--- config.mk ---
export PLATFORM = ihp-sg13g2
export DESIGN_NAME = fitness_population_scheduler_flat
export DESIGN_NICKNAME = d
export VERILOG_FILES = /design/src/rtl/fitness_population_scheduler_if.sv /design/src/rtl/fitness_population_scheduler.sv /design/src/flat_wrapper.sv
export SDC_FILE = /design/constraint.sdc
export NUM_CORES = 1
export LEC_CHECK = 0
export ABC_AREA = 1
export BUFFER_PORTS_ARGS = -buffer_cell sg13g2_buf_2
export CAP_MARGIN = 25
export CORE_ASPECT_RATIO = 2
export CORE_MARGIN = 20
export CORE_UTILIZATION = 60
export CTS_CLUSTER_DIAMETER = 80
export DETAILED_ROUTE_END_ITERATION = 10
export PLACE_DENSITY = 0.94
export SKIP_LAST_GASP = 1
export SLEW_MARGIN = 20
export SYNTH_ARGS = -nofsm -noshare
export SYNTH_HDL_FRONTEND = slang
export SYNTH_SLANG_ARGS = --single-unit
--- constraint.sdc ---
create_clock -name clk -period 1.69 [get_ports clk]
set_input_delay 0.0845 -clock clk [delete_from_list [all_inputs] [get_ports clk]]
set_output_delay 0.0845 -clock clk [all_outputs]
set_load 0.05 [all_outputs]
--- src/rtl/fitness_population_scheduler_if.sv ---
// Evaluator-side handshake between the population scheduler (master) and
// the shared morphologic fitness evaluator (slave).
interface fitness_population_scheduler_if #(
    parameter int InstructionWidth = 64,
    parameter int ErrorWidth       = 5
);
    logic                        fit_start;
    logic [InstructionWidth-1:0] fit_individual;
    logic [ErrorWidth-1:0]       fit_error;
    logic                        fit_finish;
    logic                        fit_buzy;

    modport master (
        output fit_start,
        output fit_individual,
        input  fit_error,
        input  fit_finish,
        input  fit_buzy
    );

    modport slave (
        input  fit_start,
        input  fit_individual,
        output fit_error,
        output fit_finish,
        output fit_buzy
    );
endinterface

--- src/rtl/fitness_population_scheduler.sv ---
// Runs one shared fitness evaluator over every individual of a latched
// population, streaming per-individual errors and tracking the best one.
module fitness_population_scheduler #(
    parameter int PopulationSize   = 8,
    parameter int IndexWidth       = $clog2(PopulationSize),
    parameter int InstructionWidth = 64,
    parameter int ErrorWidth       = 5,
    parameter int TimeoutCycles    = 1024,
    parameter int TimeoutWidth     = $clog2(TimeoutCycles + 1)
) (
    input  logic                                   clk,
    input  logic                                   rst,
    input  logic                                   start,
    input  logic [PopulationSize*InstructionWidth-1:0] population,
    output logic                                   busy,
    output logic                                   done,
    fitness_population_scheduler_if.master         fit,
    output logic                                   result_valid,
    output logic [IndexWidth-1:0]                  result_index,
    output logic [ErrorWidth-1:0]                  result_error,
    output logic [IndexWidth-1:0]                  best_index,
    output logic [ErrorWidth-1:0]                  best_error,
    output logic [IndexWidth:0]                    timeout_count
);

    localparam int CountWidth = IndexWidth + 1;
    localparam logic [IndexWidth-1:0]   LastIdx    = IndexWidth'(PopulationSize - 1);
    localparam logic [TimeoutWidth-1:0] TimerLast  = TimeoutWidth'(TimeoutCycles - 1);
    localparam logic [ErrorWidth-1:0]   ErrAllOnes = {ErrorWidth{1'b1}};

    typedef enum logic [2:0] {
        ST_IDLE      = 3'd0,
        ST_WAIT_IDLE = 3'd1,
        ST_LAUNCH    = 3'd2,
        ST_RUN       = 3'd3,
        ST_RECORD    = 3'd4,
        ST_DONE      = 3'd5
    } state_t;

    state_t                      state_r;
    state_t                      state_next_s;
    logic [InstructionWidth-1:0] latched_r [PopulationSize];
    logic [IndexWidth-1:0]       idx_r;
    logic [IndexWidth-1:0]       idx_next_s;
    logic [TimeoutWidth-1:0]     timer_r;
    logic [ErrorWidth-1:0]       cap_r;
    logic [IndexWidth-1:0]       result_index_r;
    logic [IndexWidth-1:0]       best_index_r;
    logic [ErrorWidth-1:0]       best_error_r;
    logic [CountWidth-1:0]       timeout_count_r;
    logic                        busy_r;
    logic                        done_r;
    logic                        fit_start_r;
    logic                        result_valid_r;
    logic [InstructionWidth-1:0] fit_individual_r;
    logic                        finish_hit_s;
    logic                        timeout_hit_s;

    // State register.
    always_ff @(posedge clk) begin
        if (rst) begin
            state_r <= ST_IDLE;
        end else begin
            state_r <= state_next_s;
        end
    end

    // Next-state decode; a finish in the same cycle as the timeout wins.
    always_comb begin
        state_next_s  = state_r;
        finish_hit_s  = 1'b0;
        timeout_hit_s = 1'b0;
        idx_next_s    = idx_r + IndexWidth'(1'b1);
        case (state_r)
            ST_IDLE: begin
                if (start) begin
                    state_next_s = ST_WAIT_IDLE;
                end else begin
                    state_next_s = ST_IDLE;
                end
            end
            ST_WAIT_IDLE: begin
                if (!fit.fit_buzy) begin
                    state_next_s = ST_LAUNCH;
                end else begin
                    state_next_s = ST_WAIT_IDLE;
                end
            end
            ST_LAUNCH: state_next_s = ST_RUN;
            ST_RUN: begin
                if (fit.fit_finish) begin
                    finish_hit_s = 1'b1;
                    state_next_s = ST_RECORD;
                end else if (timer_r == TimerLast) begin
                    timeout_hit_s = 1'b1;
                    state_next_s  = ST_RECORD;
                end else begin
                    state_next_s = ST_RUN;
                end
            end
            ST_RECORD: begin
                if (idx_r == LastIdx) begin
                    state_next_s = ST_DONE;
                end else begin
                    state_next_s = ST_WAIT_IDLE;
                end
            end
            ST_DONE: state_next_s = ST_IDLE;
            default: state_next_s = ST_IDLE;
        endcase
    end

    // Datapath and registered outputs; pulse outputs follow the state being entered.
    always_ff @(posedge clk) begin
        if (rst) begin
            for (int k = 0; k < PopulationSize; k++) begin
                latched_r[k] <= '0;
            end
            idx_r            <= '0;
            timer_r          <= '0;
            cap_r            <= '0;
            result_index_r   <= '0;
            best_index_r     <= '0;
            best_error_r     <= ErrAllOnes;
            timeout_count_r  <= '0;
            busy_r           <= 1'b0;
            done_r           <= 1'b0;
            fit_start_r      <= 1'b0;
            result_valid_r   <= 1'b0;
            fit_individual_r <= '0;
        end else begin
            busy_r         <= (state_next_s != ST_IDLE);
            done_r         <= (state_next_s == ST_DONE);
            fit_start_r    <= (state_next_s == ST_LAUNCH);
            result_valid_r <= (state_next_s == ST_RECORD);
            case (state_r)
                ST_IDLE: begin
                    if (start) begin
                        for (int k = 0; k < PopulationSize; k++) begin
                            latched_r[k] <= population[k*InstructionWidth +: InstructionWidth];
                        end
                        fit_individual_r <= population[InstructionWidth-1:0];
                        idx_r            <= '0;
                        best_error_r     <= ErrAllOnes;
                        best_index_r     <= '0;
                        timeout_count_r  <= '0;
                    end
                end
                ST_LAUNCH: timer_r <= '0;
                ST_RUN: begin
                    timer_r <= timer_r + TimeoutWidth'(1'b1);
                    if (finish_hit_s) begin
                        cap_r          <= fit.fit_error;
                        result_index_r <= idx_r;
                    end else if (timeout_hit_s) begin
                        cap_r           <= ErrAllOnes;
                        result_index_r  <= idx_r;
                        timeout_count_r <= timeout_count_r + CountWidth'(1'b1);
                    end
                end
                ST_RECORD: begin
                    // Strict compare keeps the lower index on ties.
                    if (cap_r < best_error_r) begin
                        best_error_r <= cap_r;
                        best_index_r <= idx_r;
                    end
                    if (idx_r != LastIdx) begin
                        idx_r            <= idx_next_s;
                        fit_individual_r <= latched_r[idx_next_s];
                    end
                end
                default: begin
                end
            endcase
        end
    end

    assign busy               = busy_r;
    assign done               = done_r;
    assign fit.fit_start      = fit_start_r;
    assign fit.fit_individual = fit_individual_r;
    assign result_valid       = result_valid_r;
    assign result_index       = result_index_r;
    assign result_error       = cap_r;
    assign best_index         = best_index_r;
    assign best_error         = best_error_r;
    assign timeout_count      = timeout_count_r;

endmodule

--- src/flat_wrapper.sv ---
// flat-port wrapper written by rule: the top's interface ports become plain ports
module fitness_population_scheduler_flat 
#(
    parameter int PopulationSize   = 8,
    parameter int IndexWidth       = $clog2(PopulationSize),
    parameter int InstructionWidth = 64,
    parameter int ErrorWidth       = 5,
    parameter int TimeoutCycles    = 1024,
    parameter int TimeoutWidth     = $clog2(TimeoutCycles + 1)
)
  (clk, rst, start, population, busy, done, result_valid, result_index, result_error, best_index, best_error, timeout_count, fit_fit_start, fit_fit_individual, fit_fit_error, fit_fit_finish, fit_fit_buzy);
  fitness_population_scheduler_if #(.InstructionWidth(InstructionWidth), .ErrorWidth(ErrorWidth)) fit_i ();
  input  logic clk;
  input  logic rst;
  input  logic start;
  input  logic [PopulationSize*InstructionWidth-1:0] population;
  output logic busy;
  output logic done;
  output logic result_valid;
  output logic [IndexWidth-1:0] result_index;
  output logic [ErrorWidth-1:0] result_error;
  output logic [IndexWidth-1:0] best_index;
  output logic [ErrorWidth-1:0] best_error;
  output logic [IndexWidth:0] timeout_count;
  output wire logic [$bits(fit_i.fit_start)-1:0] fit_fit_start;
  output wire logic [$bits(fit_i.fit_individual)-1:0] fit_fit_individual;
  input wire logic [$bits(fit_i.fit_error)-1:0] fit_fit_error;
  input wire logic [$bits(fit_i.fit_finish)-1:0] fit_fit_finish;
  input wire logic [$bits(fit_i.fit_buzy)-1:0] fit_fit_buzy;
  assign fit_fit_start = fit_i.fit_start;
  assign fit_fit_individual = fit_i.fit_individual;
  assign fit_i.fit_error = fit_fit_error;
  assign fit_i.fit_finish = fit_fit_finish;
  assign fit_i.fit_buzy = fit_fit_buzy;
  fitness_population_scheduler #(.PopulationSize(PopulationSize), .IndexWidth(IndexWidth), .InstructionWidth(InstructionWidth), .ErrorWidth(ErrorWidth), .TimeoutCycles(TimeoutCycles), .TimeoutWidth(TimeoutWidth)) u_core (.clk(clk), .rst(rst), .start(start), .population(population), .busy(busy), .done(done), .fit(fit_i), .result_valid(result_valid), .result_index(result_index), .result_error(result_error), .best_index(best_index), .best_error(best_error), .timeout_count(timeout_count));
endmodule
# [After elaboration in Yosys (flattened, before gate mapping)]
# Memory sizes are Yosys's and may differ from the RTL's.
# Index checks and enable logic that the tools add are counted.
[word_totals] ram_bits=512 word_cells=96 rom_bits=0 latchBits=0 in_bits=522 mem_count=1 out_inout_bits=88 register_bits=105
[classes] eq_ne=15 n_reduce_logical=10 n_addsub=3 mux=45 div_mod_pow=0 n_shift=0 mul=0 order_cmp=1 bitwise_logic=8
[mem_list] name="u_core.latched_r" depth=8 word_bits=64 rd=1 rd_clocked_by_memory_dff=0 wr=8 line_no="fitness_population_scheduler.sv:42" rtl="logic [InstructionWidth-1:0] latched_r [PopulationSize];"
[op_table] operator="64-bit 2-to-1 mux" n=10
[op_table] operator="64-bit case mux with 2 select lines" n=1
[op_table] operator="3-bit 2-to-1 mux" n=8
[op_table] operator="11-bit case mux with 2 select lines" n=1
[op_table] operator="5-bit 2-to-1 mux" n=4
[op_table] operator="3-bit case mux with 5 select lines" n=1
[op_table] operator="3-bit == test (second input constant)" n=4
[op_table] operator="1-bit 2-to-1 mux" n=12
[op_table] operator="4-bit 2-to-1 mux" n=3
[op_table] operator="3-bit case mux with 2 select lines" n=2
[op_table] operator="11-bit by 1-bit adder with 11-bit output (second input constant)" n=1
[op_table] operator="11-bit by 10-bit == test with 1-bit output (second input constant)" n=1
[op_table] operator="5-bit case mux with 2 select lines" n=1
[op_table] operator="3-bit by 2-bit == test with 1-bit output (second input constant)" n=3
[op_table] operator="1-bit bitwise OR" n=8
[op_table] operator="4-bit case mux with 2 select lines" n=1
[op_table] operator="2-bit nonzero test" n=4
[op_table] operator="2-bit by 1-bit != test with 1-bit output (second input constant)" n=3
[op_table] operator="3-bit AND reduction" n=2
[op_table] operator="5-bit less-than comparator" n=1
[op_table] operator="4-bit by 1-bit adder with 4-bit output (second input constant)" n=1
[op_table] operator="2-bit != test (second input constant)" n=2
[op_table] operator="4-bit AND reduction" n=1
[op_table] operator="3-bit by 1-bit adder with 3-bit output (second input constant)" n=1
[op_table] operator="other kinds (6)" n=6

# [Depth between registers and ports, before layout]
# Gate-level depths: netlist (run 1).
[logic_depth] word_depth=7 ltp_mapped=13 ltp_nobuf=11

# [Worst setup path after synthesis (run 1)]
# No wires, ideal clock.
[synth_path] path_type="reg2reg" startpoint="reg u_core.cap_r[2], in the netlist u_core.result_error[2]" endpoint="reg u_core.best_index_r[1], in the netlist u_core.best_index[1]" path_buffers=2 arrival_time_ns=1.019 required_ns=1.570 setup_time_ns=0.120 stages_incl_launch_ff=12 path_slack_ns=0.551 synth_period_minus_slack_ns=1.139 path_cell_list="dfrbpq_1 -> nor2_1 -> nor2_1 -> nand2_1 -> nand2_1 -> nand2_1 -> nand2_1 -> buf_4 -> nand2_1 -> buf_8 -> o21ai_1 -> nor2_1"
[synth_via] elab_chain_cells=3
[synth_rtl] item="start, declared" line_no="fitness_population_scheduler.sv:46" rtl="logic [ErrorWidth-1:0] cap_r;"
[synth_rtl] item="start signal, assigned" line_no="fitness_population_scheduler.sv:153" rtl="cap_r <= fit.fit_error;"
[synth_rtl] item="start signal, assigned" line_no="fitness_population_scheduler.sv:156" rtl="cap_r <= ErrAllOnes;"
[synth_rtl] item="5-bit less-than comparator" line_no="fitness_population_scheduler.sv:163" rtl="if (cap_r < best_error_r) begin"
[synth_rtl] item="2-bit by 1-bit != test with 1-bit output (no source line)"
[synth_rtl] item="3-bit AND reduction (no source line)"
[synth_rtl] item="end signal, assigned" line_no="fitness_population_scheduler.sv:165" rtl="best_index_r <= idx_r;"
[synth_rtl] item="end, declared" line_no="fitness_population_scheduler.sv:48" rtl="logic [IndexWidth-1:0] best_index_r;"
# Every way passes these cells.
# A chain may end at the register's enable or synchronous reset.

# [Worst setup path after layout (run 1)]
[layout_path] startpoint="reg u_core.state_r[2]" endpoint="reg u_core.fit_individual_r[40], in the netlist u_core.fit.fit_individual[40]"
[layout_via] elab_chain_cells=3 word_cells_on_any_way=7 classes_between="eq/ne: 3; mux: 1; reduce/logical: 3"
[layout_rtl] item="start, declared" line_no="fitness_population_scheduler.sv:40" rtl="state_t state_r;"
[layout_rtl] item="start signal, assigned" line_no="fitness_population_scheduler.sv:64" rtl="state_r <= state_next_s;"
[layout_rtl] item="3-bit == test / 3-bit logical NOT (equally long branches)" line_no="fitness_population_scheduler.sv:136" rtl="case (state_r)"
[layout_rtl] item="2-bit by 1-bit != test with 1-bit output (no source line), or another cell as far along"
[layout_rtl] item="3-bit AND reduction (no source line)"
[layout_rtl] item="end signal, assigned" line_no="fitness_population_scheduler.sv:142" rtl="fit_individual_r <= population[InstructionWidth-1:0];"
[layout_rtl] item="end signal, assigned" line_no="fitness_population_scheduler.sv:169" rtl="fit_individual_r <= latched_r[idx_next_s];"
[layout_rtl] item="end, declared" line_no="fitness_population_scheduler.sv:55" rtl="logic [InstructionWidth-1:0] fit_individual_r;"
# Several ways; a longest one is shown, not always the timed one.

==> results_dict.tcl, run 1 <==
set metrics [dict create \
    nNetsFinal 5831 \
    final-hold-violation-count 0 \
    yosysSeqAreaShare 0.561 \
    final.setup_skew_ns 0.0159 \
    cts_buffer_depth 3 \
    wl_per_cell_um 45.3 \
    final_area_sq_mm 0.0774 \
    syn_area_sq_mm 0.0539 \
    grt_max_degree 17 \
    fmax_mhz 570 \
    gp_congestion 0.613 \
    htree_levels 4 \
    fin_crit_sh 1.04 \
    ys_dominant_reg_cell "dfrbpq_1" \
    core_area_sq_mm 0.0888 \
    ys_warn_count 1 \
    muxShareOfSynthArea 0 \
    netlist_instances 3275 \
    die_area_sq_mm 0.117 \
    final_max_slew_viol_count 0 \
    synth_top_area_frac 0.561 \
    status "complete, but fails checks" \
    root_buffer "buf_16" \
    die_h_um 464 \
    drt-total-wl_um 241000 \
    clock_sinks 617 \
    grt_pass1_vias 34900 \
    clk_pin_slew_ns 0.03 \
    yosysTopAreaCell "dfrbpq_1" \
    synth.avg_cell_area_sq_um 16.5 \
    dieWidth_um 252 \
    grtUsagemetal4 0.150 \
    start_kind "flip-flop" \
    drt_pre_antenna_iters 5 \
    busiest_layer "Metal2" \
    cp-end-kind "flip-flop" \
    setup_viol 7 \
    powerDensity_mw_per_mm2 515 \
    violations "max-fanout violations, negative setup slack" \
    synth.cells.most_frequent "617 x dfrbpq_1, 589 x o21ai_1, 569 x nand2_1" \
    synthXorXnorAreaFrac 0 \
    yosysMostFrequentCell "dfrbpq_1" \
    area_growth_pct 43.6 \
    synth_area_leaders "dfrbpq_1 56%, o21ai_1 9.9%, nand2_1 7.7%" \
    dpl.hpwl_um 133000 \
    ios 610 \
    drt_iter0_drc 6028 \
    port_buffers 609 \
    critPathMaxFanout 8 \
    grt_use_metal3 0.308 \
    antenna_found_initial 2 \
    synth_comb_area_leader "compound AO/OA/AOI/OAI gates" \
    required_ns 1.87 \
    drc 0 \
    hp-class "primary input to flip-flop" \
    yosys.cell_types.count 29 \
    synth-seq-cells 617 \
    final_util 0.871 \
    ant_nets 0 \
    numCtsBuffers 95 \
    overflow 0 \
    max-vdd-ir-drop_v 0.0181 \
    yosys.area_share.simple 0.125 \
    drv_cap 0 \
    via_count 38400 \
    worst_slack_ns -0.0639 \
    nWellTaps 0 \
    vias_per_cell 7.23 \
    grtUsageTotal 0.257 \
    grt_setup_unrepaired "true" \
    num_rows 111 \
    synth_compound_gate_area_share 0.183 \
    arrival_ns 1.94 \
    grtUsagemetal2 0.611 \
    timing.hold.ws_ns 0.146 \
    start_util 0.607 \
    cts_tree "built" \
    path_class "flip-flop to flip-flop" \
    slew-limit-headroom 0.831 \
    drive_gt1_frac 0.179 \
    grt_pass1_wl_um 322000 \
    worst_pin_slew_ns 0.423 \
    dp_slack_ns -0.0499 \
    p_leak_nw 1570 \
    clk_latency_ns 0.34 \
    drv_fanout 1 \
    period_minus_slack_ns 1.75 \
    place_area_sq_mm 0.0642 \
]
final cells by class:
class	count	area [sq um]
Sequential cell	617	30200
Timing Repair Buffer	1556	18500
Multi-Input combinational cell	1868	16600
Fill cell	2227	11400
Tie cell	617	4480
Clock buffer	98	4450
Inverter	554	3070
Antenna cell	2	10.9
Clock inverter	1	5.44
per-layer routing:
metal   vias to the layer above  part of all wire  wire length (um)
Metal1                    14700                 -                 -
Metal2                    17900              0.40             95900
Metal3                     5327              0.34             81500
Metal4                      493              0.25             60800
Metal5                        -            0.0099              2390
through the flow:
| stage | setup TNS [ns] | std cells | power, W |
|---|---|---|---|
| 2_1_floorplan | 0 | 3891 | 0.0236 |
| 3_3_place_gp | 0 | 4679 | 0.0248 |
| 3_5_place_dp | -0.187 | 4679 | 0.0249 |
| 4_1_cts | -0.0670 | 5298 | 0.0385 |
| 5_1_grt | -0.413 | 5313 | 0.0403 |
| 6_report | -0.163 | 5313 | 0.0399 |
state kept, by name, indices dropped and copies added, names as in the netlist, 3 cells and up:
signal and count:
u_core.best_error 5, u_core.best_index 3, u_core.fit.fit_individual 64, u_core.idx_r 3, u_core.latched_r 512, u_core.result_error 5, u_core.result_index 3, u_core.state_r 3
u_core.timeout_count 4, u_core.timer_r 11
cell families after synthesis:
logic type,Yosys count
compound gates,1027
simple gates,841
buf+inv,789
flops,617
other cells,1
cells in the final DEF, fill, tap and decap left out, types with 20 or more instances in the layout:
cell type        n
buf_2          701
dfrbpq_1       617
tiehi          617
o21ai_1        589
nand2_1        569
inv_1          543
dlygate4sd3_1  519
buf_1          253
a22oi_1        240
a21oi_1        162
buf_16         102
nand3_1         90
buf_8           57
nor2b_1         45
nor2_1          44
buf_4           22
a21o_1          21
nor3_2          20
report_power, final:
group / internal, W / switching [W] / total, W
logic: 0.00185 / 0.00277 / 0.00462
registers: 0.0212 / 0.000618 / 0.0218
clock network: 0.00843 / 0.00499 / 0.0134
repair_timing:
item | CTS | global route
hold endpoints to repair | 532 | 0
pin swaps | 1 | 5
setup endpoints to repair | 10 | 28
resized for setup | 2 | 29
setup buffers | 1 | 13
hold buffers | 519 | 0
path summary, 6_finish.rpt:
check	slack [ns]	start	endpoint	cells past startpoint
max reg2reg	-0.06	u_core.state_r[2]	u_core.fit.fit_individual[40]	9
max	-0.06	u_core.state_r[2]	u_core.fit.fit_individual[40]	9
min reg2reg	0.30	u_core.latched_r[1][33]	u_core.latched_r[1][33]	2
min	0.15	rst	u_core.best_index[0]	3
critical path: stages, from the launching register on:
cell      delay (ns)
dfrbpq_1        0.23
inv_2           0.07
nor3_2          0.13
buf_8           0.12
buf_2           0.16
buf_2           0.17
buf_1           0.25
nor2b_1         0.15
nor3_2          0.17
a21oi_1         0.15
Note: power is estimated with default switching activity, not from simulation.
==> inputs of run 2 (changes only) <==
- RECOVER_POWER: not set -> 25
==> results_dict.tcl, run 2 (synthesis gave the netlist of run 1 again) <==
set metrics [dict create \
    grt_pass1_vias 34900 \
    port_buffers 609 \
    grt_max_degree 17 \
    nNetsFinal 5831 \
    worst-path-buf-inv 5 \
    wl_metal4_um 61600 \
    wl_per_cell_um 45.3 \
    setup_viol 6 \
    cp_cell_sequence "inv_2 -> nor3_2 -> buf_8 -> buf_2 -> buf_2 -> buf_1 -> nor2b_1 -> nor3_2 -> a21oi_1" \
    drv_fanout 1 \
    via_count 38600 \
    critPathMaxFanout 8 \
    largest_reg_flops 512 \
    gp_congestion 0.613 \
    grt_pass1_wl_um 322000 \
    p_comb_frac 0.114 \
    max-vdd-ir-drop_v 0.0181 \
    clk_latency_ns 0.34 \
    slowest_delay_ns 0.25 \
    final_max_slew_viol_count 0 \
    nWellTaps 0 \
    fmax_mhz 570 \
    status "complete, but fails checks" \
    mostFrequentLayoutCells "617 x dfrbpq_1, 617 x tiehi, 604 x buf_2" \
    clock_sinks 617 \
    route.metal3.wl_um 81000 \
    start_kind "flip-flop" \
    final.setup_skew_ns 0.0159 \
    crit_cells 9 \
    slew-limit-headroom 0.833 \
    drive_gt1_frac 0.158 \
    required_ns 1.87 \
    worst_slack_ns -0.0645 \
    area_growth_pct 43.0 \
    num_rows 111 \
    violations "max-fanout violations, negative setup slack" \
    cp-end-kind "flip-flop" \
    die_h_um 464 \
    antenna_found_initial 2 \
    p_int_w 0.0314 \
    path_class "flip-flop to flip-flop" \
    drt_iter0_drc 5924 \
    period_minus_slack_ns 1.75 \
    cts_buffer_depth 3 \
    cts_tree "built" \
    p_leak_nw 1560 \
    numPlacedInstances 4679 \
    hp-class "primary input to flip-flop" \
    core_area_sq_mm 0.0888 \
    drt-total-wl_um 241000 \
    drc 0 \
    fin_crit_sh 1.04 \
    critPathTopFamily "buffers and inverters" \
    reg2reg_depth 9 \
    highest_layer "Metal5" \
    place_area_sq_mm 0.0642 \
    root_buffer "buf_16" \
    total_power_w 0.0398 \
    vias_per_cell 7.27 \
    dieWidth_um 252 \
    pwr-share-clk 0.337 \
    clk_pin_slew_ns 0.03 \
    start_util 0.607 \
    grt_setup_unrepaired "true" \
    dpl.hpwl_um 133000 \
    grtUsageTotal 0.257 \
    drt_pre_antenna_iters 6 \
    top_register "u_core.latched_r" \
    seqPwrFrac 0.548 \
    die_area_sq_mm 0.117 \
    switching_share 0.210 \
    min_path_cells 3 \
    arrival_ns 1.94 \
    powerDensity_mw_per_mm2 516 \
    ant_nets 0 \
    worst_pin_slew_ns 0.419 \
    final_area_sq_mm 0.0771 \
    drt-metal2-wl_um 95100 \
    overflow 0 \
    final-hold-violation-count 0 \
    slowest_stage "buf_1" \
    htree_levels 4 \
    numCtsBuffers 95 \
    final_util 0.868 \
    fillers 2327 \
    drv_cap 0 \
    layout.cells.non_filler 5313 \
    ios 610 \
    switchingPower_w 0.00836 \
]
run 2: power by group through the flow:
| stage | Clock, W | Combinational [W] | Sequential (W) |
|---|---|---|---|
| final | 0.0134 | 0.00454 | 0.0218 |
| after floorplan | 0 | 0.00172 | 0.0219 |
| after global routing | 0.0137 | 0.00468 | 0.0218 |
| after detailed placement | 0 | 0.00312 | 0.0218 |
| after global placement | 0 | 0.00302 | 0.0217 |
| after CTS | 0.0128 | 0.00399 | 0.0217 |
run 2: final timing paths:
check                                   to  slack [ns]               startpoint
max reg2reg  u_core.fit.fit_individual[40]       -0.06        u_core.state_r[2]
min reg2reg        u_core.latched_r[1][33]        0.30  u_core.latched_r[1][33]
min                   u_core.best_index[0]        0.14                      rst
max          u_core.fit.fit_individual[40]       -0.06        u_core.state_r[2]
run 2: timing repair:
item / in CTS / in global routing
endpoints found under the setup margin: 10 / 28
setup buffers: 1 / 13
endpoints found under the hold margin: 532 / 0
resized for setup: 2 / 29
hold buffers: 519 / 0
pin swaps: 1 / 5
run 2: final cells by class:
class,instances,area [sq um],share of cell area
antenna,2,10.9,0.000141
sequential,617,30200,0.392
multi-input combinational,1868,16600,0.216
clock inverter,1,5.44,0.0000706
tie,617,4480,0.0581
inverter,554,3070,0.0398
clock buffer,98,4450,0.0577
timing repair buffer,1556,18200,0.236
run 2: routing by layer:
metal,track usage,vias to the layer above
Metal1,-,14700
Metal2,0.611,17900
Metal3,0.308,5511
Metal4,0.150,573
Metal5,0.00117,-
run 2: worst reg2reg max path, stage by stage, from the launching register on:
cell,delay [ns]
dfrbpq_1,0.23
inv_2,0.06
nor3_2,0.13
buf_8,0.12
buf_2,0.16
buf_2,0.17
buf_1,0.25
nor2b_1,0.15
nor3_2,0.17
a21oi_1,0.15
run 2: per-stage QoR:
step                      worst slack [ns]  TNS (ns)  hold slack (ns)
after CTS                          -0.0363   -0.0670           0.0879
final                              -0.0645    -0.151            0.136
after floorplan                      0.551         0            0.184
after detailed placement           -0.0499    -0.187            0.252
after global placement             0.00284         0            0.249
after global routing                -0.108    -0.389           0.0718
==> inputs of run 3 (changes only) <==
==> constraint.sdc (replaced) <==
create_clock -name clk -period 1.69 [get_ports clk]
set_input_delay 0.169 -clock clk [delete_from_list [all_inputs] [get_ports clk]]
set_output_delay 0.169 -clock clk [all_outputs]
set_load 0.05 [all_outputs]
==> results_dict.tcl, run 3 (synthesis gave the netlist of run 1 again) <==
set metrics [dict create \
    status "complete, but fails checks" \
    violations "max-fanout violations, negative setup slack" \
    core_area_sq_mm 0.0888 \
    grt_setup_unrepaired "true" \
    slew-limit-headroom 0.850 \
    setup_viol 7 \
    start_util 0.607 \
    period_minus_slack_ns 1.80 \
    ios 610 \
    min_from "population[153]" \
    grtUsageTotal 0.242 \
    area_growth_pct 39.3 \
    port_buffers 609 \
    nNetsFinal 5707 \
    fillers 2507 \
    gp_congestion 0.601 \
    nWellTaps 0 \
    drt_pre_antenna_iters 8 \
    layout.cells.non_filler 5187 \
    diodes 0 \
    dp_slack_ns -0.0237 \
    hp-class "primary input to flip-flop" \
    clk_pin_slew_ns 0.03 \
    via_count 37800 \
    critPathTopFamily "buffers and inverters" \
    drv_fanout 1 \
    total_power_w 0.0397 \
    numPlacedInstances 4671 \
    p_int_w 0.0313 \
    reg2reg_from "u_core.idx_r[0]" \
    largest_reg_flops 512 \
    grt_max_degree 17 \
    cp_cell_sequence "inv_2 -> nor2_1 -> buf_8 -> buf_2 -> buf_2 -> buf_1 -> a22oi_1 -> a21o_1 -> a21oi_1" \
    drive_gt1_frac 0.163 \
    fmax_mhz 554 \
    slowest_stage "a21oi_1" \
    arrival_ns 1.95 \
    cts_buffer_depth 3 \
    grt_pass1_wl_um 303000 \
    drt_iter0_drc 6525 \
    switchingPower_w 0.00845 \
    overflow 0 \
    clk_latency_ns 0.34 \
    seqPwrFrac 0.550 \
    layout_commonest_cell "tiehi" \
    cts_tree "built" \
    grt_pass1_vias 33300 \
    drc 0 \
    final.setup_skew_ns 0.0171 \
    clock_sinks 617 \
    dpl.hpwl_um 136000 \
    p_comb_frac 0.109 \
    final_max_slew_viol_count 0 \
    start_kind "flip-flop" \
    cpMostUsedCell "buf_2" \
    vias_per_cell 7.29 \
    wl_per_cell_um 45.4 \
    switching_share 0.213 \
    worst_pin_slew_ns 0.375 \
    cp-end-kind "flip-flop" \
    pwr-share-clk 0.340 \
    die_area_sq_mm 0.117 \
    max-vdd-ir-drop_v 0.0125 \
    ant_nets 0 \
    startpoint "u_core.idx_r[0]" \
    critPathMaxFanout 8 \
    p_leak_nw 1630 \
    final_util 0.845 \
    mostFrequentLayoutCells "617 x tiehi, 615 x dfrbpq_1, 614 x buf_2" \
    numCtsBuffers 95 \
    dieWidth_um 252 \
    fin_crit_sh 1.07 \
    final-hold-violation-count 0 \
    required_ns 1.84 \
    drt-total-wl_um 236000 \
    root_buffer "buf_16" \
    path_class "flip-flop to flip-flop" \
    num_rows 111 \
    drv_cap 0 \
    slowest_delay_ns 0.24 \
    worst-path-buf-inv 5 \
    powerDensity_mw_per_mm2 529 \
    top_register "u_core.latched_r" \
    htree_levels 4 \
    die_h_um 464 \
    worst_slack_ns -0.115 \
    antenna_found_initial 0 \
]
run 3: cell count changes in the layout (fill, tap and decap cells not counted), moves of 3 or more:
cell / delta
dlygate4sd3_1: -106
buf_8: -7
buf_2: +10
nand2_1: -3
buf_4: +4
nand2_2: +3
buf_1: -23
run 3: layout make-up:
class / count / area [sq um] / share of cell area
flip-flops and latches: 617 / 30200 / 0.403
multi-input cells: 1868 / 16600 / 0.222
repair buffers: 1432 / 16200 / 0.216
tie cells: 617 / 4480 / 0.0597
clock buffers: 98 / 4450 / 0.0592
inverters: 554 / 3070 / 0.0409
clock inverters: 1 / 5.44 / 0.0000725
run 3: worst register-to-register path, delay by kind of cell (launching register included):
family,cells,stage delay [ns]
AOI/OAI and AO/OA,3,0.50
and+or+nand+nor,1,0.18
buffers and inverters,5,0.71
DFF,1,0.23
run 3: path summary, 6_finish.rpt:
kind	to	slack, ns	cells after the start
worst min-delay path	u_core.latched_r[2][25]	0.05	3
worst min register to register	u_core.timer_r[8]	0.29	1
worst max-delay path	u_core.fit.fit_individual[39]	-0.11	9
worst max register to register	u_core.fit.fit_individual[39]	-0.11	9
run 3: metrics by stage:
stage | hold slack, ns | TNS (ns) | cell area [sq um]
2_1_floorplan | 0.256 | 0 | 58400
3_3_place_gp | 0.270 | 0 | 63800
3_5_place_dp | 0.271 | -0.0237 | 63800
4_1_cts | 0.0000115 | -0.00508 | 74500
5_1_grt | -0.00871 | -0.599 | 75000
6_report | 0.0455 | -0.348 | 75000
run 3: power groups by stage:
| stage | logic (W) | clock network [W] | registers [W] |
|---|---|---|---|
| 2_1_floorplan | 0.00172 | 0 | 0.0219 |
| 3_3_place_gp | 0.00294 | 0 | 0.0218 |
| 3_5_place_dp | 0.00306 | 0 | 0.0219 |
| 4_1_cts | 0.00373 | 0.0128 | 0.0217 |
| 5_1_grt | 0.00447 | 0.0137 | 0.0219 |
| 6_report | 0.00434 | 0.0135 | 0.0219 |
run 3: per-layer routing:
| metal | global-route usage | wire, um |
|---|---|---|
| Metal2 | 0.587 | 93000 |
| Metal3 | 0.285 | 77500 |
| Metal4 | 0.133 | 61700 |
| Metal5 | 0.00177 | 3450 |
run 3: what timing repair did:
item | 4_1_cts | 5_1_grt
setup endpoints to repair | 9 | 102
setup buffers | 0 | 4
hold buffers | 380 | 33
resized for setup | 3 | 46
endpoints found under the hold margin | 380 | 33
pin swaps | 0 | 6
